[src/rtl/mem_port_arbiter.sv]
// ============================================================================
// Module   : mem_port_arbiter
// Brief    : Two-port (fetch, load/store) arbiter onto one memory port with a
//            single outstanding transaction. Define ARB_RR_EN for round-robin
//            arbitration; otherwise load/store has fixed priority.
// Revision : 1.0 - initial release
// ============================================================================
`default_nettype none

module mem_port_arbiter (
    input  logic        clk,
    input  logic        rst_n,
    // fetch port
    input  logic        if_req,
    input  logic [63:0] if_addr,
    output logic        if_gnt,
    output logic        if_rvalid,
    output logic [63:0] if_rdata,
    // load/store port
    input  logic        ls_req,
    input  logic        ls_we,
    input  logic [63:0] ls_addr,
    input  logic [63:0] ls_wdata,
    input  logic [7:0]  ls_be,
    output logic        ls_gnt,
    output logic        ls_rvalid,
    output logic [63:0] ls_rdata,
    // memory port
    output logic        ram_req,
    output logic        ram_we,
    output logic [63:0] ram_addr,
    output logic [63:0] ram_wdata,
    output logic [7:0]  ram_be,
    input  logic        ram_ready,
    input  logic        ram_rvalid,
    input  logic [63:0] ram_rdata
);

    typedef enum logic [1:0] {
        S_IDLE  = 2'd0,
        S_ISSUE = 2'd1,
        S_WAIT  = 2'd2,
        S_RESP  = 2'd3
    } state_t;

    localparam logic [7:0] c_FETCH_BE = 8'hFF;

    state_t      r_state;
    logic        r_owner_ls;
    logic        r_we;
    logic [63:0] r_addr;
    logic [63:0] r_wdata;
    logic [7:0]  r_be;
    logic [63:0] r_rsp;

    logic        w_idle;
    logic        w_grant_if;
    logic        w_grant_ls;

    // Gated with rst_n so no grant is visible while reset is held.
    assign w_idle = (r_state == S_IDLE) && rst_n;

`ifdef ARB_RR_EN
    logic r_last_ls;

    // On a tie, the requester that was not granted last wins.
    assign w_grant_ls = w_idle && ls_req && (!if_req || !r_last_ls);
    assign w_grant_if = w_idle && if_req && (!ls_req ||  r_last_ls);

    always_ff @(posedge clk or negedge rst_n) begin
        if (!rst_n) begin
            r_last_ls <= 1'b0;
        end else if (w_grant_ls || w_grant_if) begin
            r_last_ls <= w_grant_ls;
        end
    end
`else
    assign w_grant_ls = w_idle && ls_req;
    assign w_grant_if = w_idle && if_req && !ls_req;
`endif

    always_ff @(posedge clk or negedge rst_n) begin
        if (!rst_n) begin
            r_state    <= S_IDLE;
            r_owner_ls <= 1'b0;
            r_we       <= 1'b0;
            r_addr     <= 64'd0;
            r_wdata    <= 64'd0;
            r_be       <= 8'd0;
            r_rsp      <= 64'd0;
        end else begin
            case (r_state)
                S_IDLE: begin
                    if (w_grant_ls) begin
                        r_owner_ls <= 1'b1;
                        r_we       <= ls_we;
                        r_addr     <= ls_addr;
                        r_wdata    <= ls_wdata;
                        r_be       <= ls_be;
                        r_state    <= S_ISSUE;
                    end else if (w_grant_if) begin
                        r_owner_ls <= 1'b0;
                        r_we       <= 1'b0;
                        r_addr     <= if_addr;
                        r_wdata    <= 64'd0;
                        r_be       <= c_FETCH_BE;
                        r_state    <= S_ISSUE;
                    end
                end
                S_ISSUE: begin
                    if (ram_ready) begin
                        r_state <= S_WAIT;
                    end
                end
                S_WAIT: begin
                    // Writes return an ack only; their response data is zero.
                    if (ram_rvalid) begin
                        r_rsp   <= r_we ? 64'd0 : ram_rdata;
                        r_state <= S_RESP;
                    end
                end
                S_RESP: begin
                    r_state <= S_IDLE;
                end
                default: begin
                    r_state <= S_IDLE;
                end
            endcase
        end
    end

    assign if_gnt    = w_grant_if;
    assign ls_gnt    = w_grant_ls;

    assign ram_req   = (r_state == S_ISSUE);
    assign ram_we    = r_we;
    assign ram_addr  = r_addr;
    assign ram_wdata = r_wdata;
    assign ram_be    = r_be;

    assign if_rvalid = (r_state == S_RESP) && !r_owner_ls;
    assign ls_rvalid = (r_state == S_RESP) &&  r_owner_ls;
    assign if_rdata  = r_rsp;
    assign ls_rdata  = r_rsp;

endmodule

`default_nettype wire

[config.mk]
export PLATFORM = asap7
export DESIGN_NAME = mem_port_arbiter
export DESIGN_NICKNAME = d
export VERILOG_FILES = /design/src/rtl/mem_port_arbiter.sv
export SDC_FILE = /design/constraint.sdc
export NUM_CORES = 1
export LEC_CHECK = 0
export BUFFER_PORTS_ARGS = -buffer_cell BUFx2_ASAP7_75t_R
export CORE_UTILIZATION = 47
export CORNER = BC
export DETAILED_ROUTE_END_ITERATION = 8
export PLACE_DENSITY_LB_ADDON = 0.12
export SYNTH_ARGS = -nofsm -noshare
export SYNTH_HDL_FRONTEND = slang
export SYNTH_SLANG_ARGS = --single-unit
[constraint.sdc]
# times in ps, capacitances in fF
create_clock -name clk -period 215 [get_ports clk]
set_input_delay 43 -clock clk [delete_from_list [all_inputs] [get_ports clk]]
set_output_delay 43 -clock clk [all_outputs]
set_load 0.5 [all_outputs]
---- After elaboration in Yosys (flattened, before gate mapping) ----
Index checks and enable logic that the tools add are counted.
cells by class
  reductions and logical operators ........ 13
  equal/unequal tests ..................... 6
  muxes and demuxes ....................... 15
operators with widths
  cell                number
  $mux 64             5
  $mux 8              2
  $mux 2              4
  $pmux 2 s4          1
  $logic_and 1x1->1   6
  $eq 2x2->1 const B  2
  $reduce_and 2->1    2
  $mux 1              3
  $ne 3x3->1 const B  1
  $reduce_and 3->1    1
  $eq 2x1->1 const B  1
  $logic_not 1->1     2
  $logic_not 2->1     1
  $ne 2x1->1 const B  1
  $ne 2x2->1 const B  1
  $reduce_bool 2->1   1
word-level totals
  logic and storage cells ................. 41
  bits in registers ....................... 204
  input bits .............................. 271
  output and inout bits ................... 270

---- Logic depth before layout (Yosys ltp) ----
  word-level depth ........................ 7
  gate-level depth with buffers ........... 5
  mapped depth without buffers ............ 4

---- Worst setup path before layout ----
No wires, ideal clock.
  path type ............................... register -> output
  from .................................... reg r_state[0]
  to ...................................... out ls_gnt
  buffers on the path ..................... 2
  cell stages (with the launch flop) ...... 6
  data required time ...................... 172.0 ps
  arrival ................................. 139.0 ps
  path slack .............................. 33.0 ps
  path through ............................ DFFASRHQNx1 > AND3x2 > NAND2x1 > BUFx3 > BUFx2 > INVx1
between the ends
  word-level cells in the longest chain between the ends .. 3
ends and longest elaborated chain
  item                      line  RTL
  start: declaration        48    state_t r_state;
  start signal: assignment  84    r_state <= S_IDLE;
  start signal: assignment  100   r_state <= S_ISSUE;
  start signal: assignment  107   r_state <= S_ISSUE;
  $logic_not 2->1           61    assign w_idle = (r_state == S_IDLE) && rst_n;
  $logic_and 1x1->1         61
  $logic_and 1x1->1         78    assign w_grant_ls = w_idle && ls_req;
  end: declaration          25    output logic ls_gnt,
No other way between the ends.

---- Final worst setup path ----
Same ends and word-level chain as after synthesis.

==> out/summary.txt <==
====================================================================================================
Count of buffering cells on the critical path with inverters included .................            3
Global-route wire length before repair ................................................      6.73 mm
Horizontal extent of the die ..........................................................      18.8 µm
Pin count of the biggest net entering global routing ..................................          146
Ant. Diodes ...........................................................................            0
Most numerous cell in the Yosys netlist ...............................................        INVx1
Buffer levels on the longest clock path ...............................................            3
Internal power ........................................................................      4960 µW
Most used cell, CP ....................................................................        BUFx3
Violated checks ....................................................................... setup timing
CP max stage delay ....................................................................        56 ps
Total number of vias ..................................................................        14.6k
Kind of end point of the critical path ................................................   output pin
Drt total wl ..........................................................................      5.07 mm
Worst hold-check slack ................................................................      3.86 ps
Die Y .................................................................................      18.8 µm
Routed length per instance ............................................................      2.40 µm
Cell-by-cell trace of the critical path ............................................... BUFx3 > AND3x4 > NAND2x2 > INVx2 > BUFx3
Number of rows in the core area .......................................................           61
NumNets Final .........................................................................        2,247
Status ................................................................................ complete, but fails checks
Top-level I/O count ...................................................................          541
Largest cells by area after synthesis ................................................. DFFASRHQNx1 59%, OA222x2 8.5%, BUFx2 7.3%
Critical path fanouts, max ............................................................            5
Count of mapped cells out of synthesis ................................................          837
HPWL Detailed .........................................................................      3.04 mm
Post-route setup slack ................................................................     -24.2 ps
Clock sink count ......................................................................          204
Data arrival time of the critical path ................................................       196 ps
First DRT Iteration DRCs ..............................................................          523
Worst setup SP type ...................................................................    flip-flop
Last weighted congestion value of the routability-driven placer .......................        0.595
Count of distinct cell types in the synthesized netlist ...............................           20
R2R Path Start ........................................................................ r_state[0]$_DFFE_PN0P_
Leakage dissipation ...................................................................     0.101 µW
Clk root buf ..........................................................................        BUFx4
Antenna violation net count after detailed routing ....................................            0
Final cycle utilization of the critical path ..........................................         1.11
Number of cells on the worst reg-to-reg path ..........................................            7
Summed instance area of the synthesized netlist .......................................      132 µm²
Final design utilization ..............................................................        0.795
Relative contribution of combinational cells to total power ...........................        0.482
Final routed DRC violation total ......................................................            0
Area added between synthesis and finish ...............................................        65.6%
Area share of the leading cell type in the synthesized netlist ........................        0.586
Port-buffer cells .....................................................................          540
Total net switching power .............................................................      2310 µW
Clock skew after layout ...............................................................      4.43 ps
Count of warnings emitted by yosys ....................................................            1
First-pass DRT Iterations .............................................................            4
Vias in the first global route ........................................................        12.5k
Critical path start-end classification ................................................   reg -> out
CP max stage cell .....................................................................  DFFASRHQNx1
Max-capacitance violation count .......................................................            0
Headroom to the max-slew limit ........................................................        0.290
Total gr overflow .....................................................................            0
Area taken by multi-input logic gates .................................................     34.7 µm²
Number of synthesized register bits ...................................................          204
P per Cell Area ....................................................................... 33,300 nW/µm²
Top cell family by delay on the critical path .........................................   flip-flops
Synth cell count leaders .............................................................. 210 x INVx1, 204 x DFFASRHQNx1, 132 x BUFx2
Critical R2R Capture .................................................................. ram_addr[5]$_DFFE_PN0P_
Share of total power in sequential cells ..............................................        0.347
Cell total after placement ............................................................        1,586
Setup-violating endpoint count in the final report ....................................           14
Number of non-filler instances in the completed layout ................................        2,115
Register-to-register path setup slack .................................................        -2 ps
Max rail drop VDD .....................................................................      25.1 mV
Mean Syn Cell Area ....................................................................    0.158 µm²
H-tree Lvls ...........................................................................            1
Post-synthesis sequential area ratio ..................................................        0.586
Ratio of cells with drive above 1 in the final layout .................................        0.591
Least-Margin Pin Slew .................................................................       227 ps
Clock-pin slew reported for the worst setup and hold paths after clock tree synthesis .        12 ps
Die area ..............................................................................      352 µm²
CP required ...........................................................................       172 ps
Flip-flop and latch area ..............................................................     77.3 µm²
Count of cell instances traversed by the critical path ................................            5
Crit path time final ..................................................................       239 ps
Sum of negative setup slack ...........................................................     -98.2 ps
Overall Power .........................................................................      7270 µW
Net switching share of the total power ................................................        0.318
Clock tree from TritonCTS .............................................................         done
Primary flip-flop cell chosen by synthesis mapping ....................................  DFFASRHQNx1
Initial Util ..........................................................................        0.480
Biggest area consumer among synthesized cells .........................................  DFFASRHQNx1
GRT Total Usage .......................................................................        0.151
Post-synthesis async set-or-reset flop share ..........................................         1.00
CP startpoint ......................................................................... r_state[0]$_DFFE_PN0P_
CTS buffer count ......................................................................           24
Max Freq ..............................................................................     4180 MHz
Number of max-slew violations in the final report .....................................            0
Tightest Hold Check Type ..............................................................    in -> reg
Via/cell ratio ........................................................................         6.89
Filler Cells Inserted .................................................................        1,217
Final hold violations .................................................................            0
Later-pin clock latency in the skew report ............................................        71 ps
Area of the core ......................................................................      275 µm²
Share of total power in the clock network .............................................        0.171
Capture point of the critical path ....................................................       ls_gnt
Setup repair after global routing missed its margin ...................................          yes
====================================================================================================
-- area by class of cell --
| cell class | count | share of cell area |
|---|---|---|
| Multi-Input combinational cell | 279 | 0.159 |
| Tap cell | 122 | 0.0163 |
| Clock buffer | 43 | 0.0288 |
| Tie cell | 204 | 0.0408 |
| Inverter | 210 | 0.0424 |
| Timing Repair Buffer | 1053 | 0.359 |
| Sequential cell | 204 | 0.354 |
-- cells in the final DEF (no fill, tap or decap), types with 2 or more instances in the layout --
cell type and n:
AND5x1 64, BUFx2 1012, AO21x1 66, OR3x1 2, BUFx8 27, BUFx10 2
DFFASRHQNx1 204, OA222x2 64, BUFx6f 9, BUFx4 8, OA22x2 8, AO32x1 65
BUFx12 2, INVx2 2, INVx1 207, BUFx3 34, TIEHIx1 204
-- metrics by stage --
step	cell area, µm²	worst slack [ps]
6_report	219	-24.2
4_1_cts	208	-26.7
3_5_place_dp	176	22.3
5_1_grt	219	-32.6
2_1_floorplan	141	33.0
3_3_place_gp	176	23.0
-- cells by family after synthesis --
| logic type | Yosys count | synth area share |
|---|---|---|
| flops | 204 | 0.586 |
| buf+inv | 353 | 0.153 |
| compound gates | 206 | 0.198 |
| simple gates | 73 | 0.0632 |
| other cells | 1 | 0.000331 |
-- state kept, by name, indices dropped and copies added (netlist names) --
register / cells
r_owner_ls: 1
if_rdata: 64
ram_addr: 64
ram_be: 8
ram_we: 1
r_state: 2
ram_wdata: 64
-- tightest hold or removal path, stage by stage --
cell	delay [ps]
BUFx2	12
OA222x2	19
BUFx2	12
-- routing by layer --
layer  global-route usage  up-vias  routed length [µm]
M7                      0        -                   0
M6                      0        0                   3
M5                 0.0728        4                 399
M4                 0.0784      409                 945
M3                  0.294     1850                2460
M2                  0.305     7330                1270
M1                      -     4982                   -
-- worst min-delay path by stage --
| stage | start | end | slack (ps) | cells past startpoint |
|---|---|---|---|---|
| 2_1_floorplan | rst_n | if_rdata[0]$_DFFE_PN0P_ | 26 | 0 |
| 3_3_place_gp | r_owner_ls$_DFFE_PN0P_ | r_owner_ls$_DFFE_PN0P_ | 45 | 1 |
| 3_5_place_dp | r_owner_ls$_DFFE_PN0P_ | r_owner_ls$_DFFE_PN0P_ | 45 | 1 |
| 4_1_cts | if_addr[26] | ram_addr[26]$_DFFE_PN0P_ | -14 | 2 |
| 5_1_grt | if_addr[10] | ram_addr[10]$_DFFE_PN0P_ | 0.3 | 3 |
| 6_report | if_addr[10] | ram_addr[10]$_DFFE_PN0P_ | 4 | 3 |
-- timing repair --
action,in CTS,in global routing
gates resized for setup,17,6
hold buffers,329,138
setup endpoints to repair,6,56
pin swaps,3,0
gates cloned,3,1
setup buffers,11,5
hold endpoints to repair,203,119
-- power by group through the flow --
stage          sequential [µW]  clock [µW]  combinational (µW)
3_3_place_gp              2530           0                2910
6_report                  2520        1240                3510
4_1_cts                   2510        1230                3330
2_1_floorplan             2520           0                1880
5_1_grt                   2550        1280                3640
3_5_place_dp              2540           0                2930
Power figures use the tool's default switching activity.
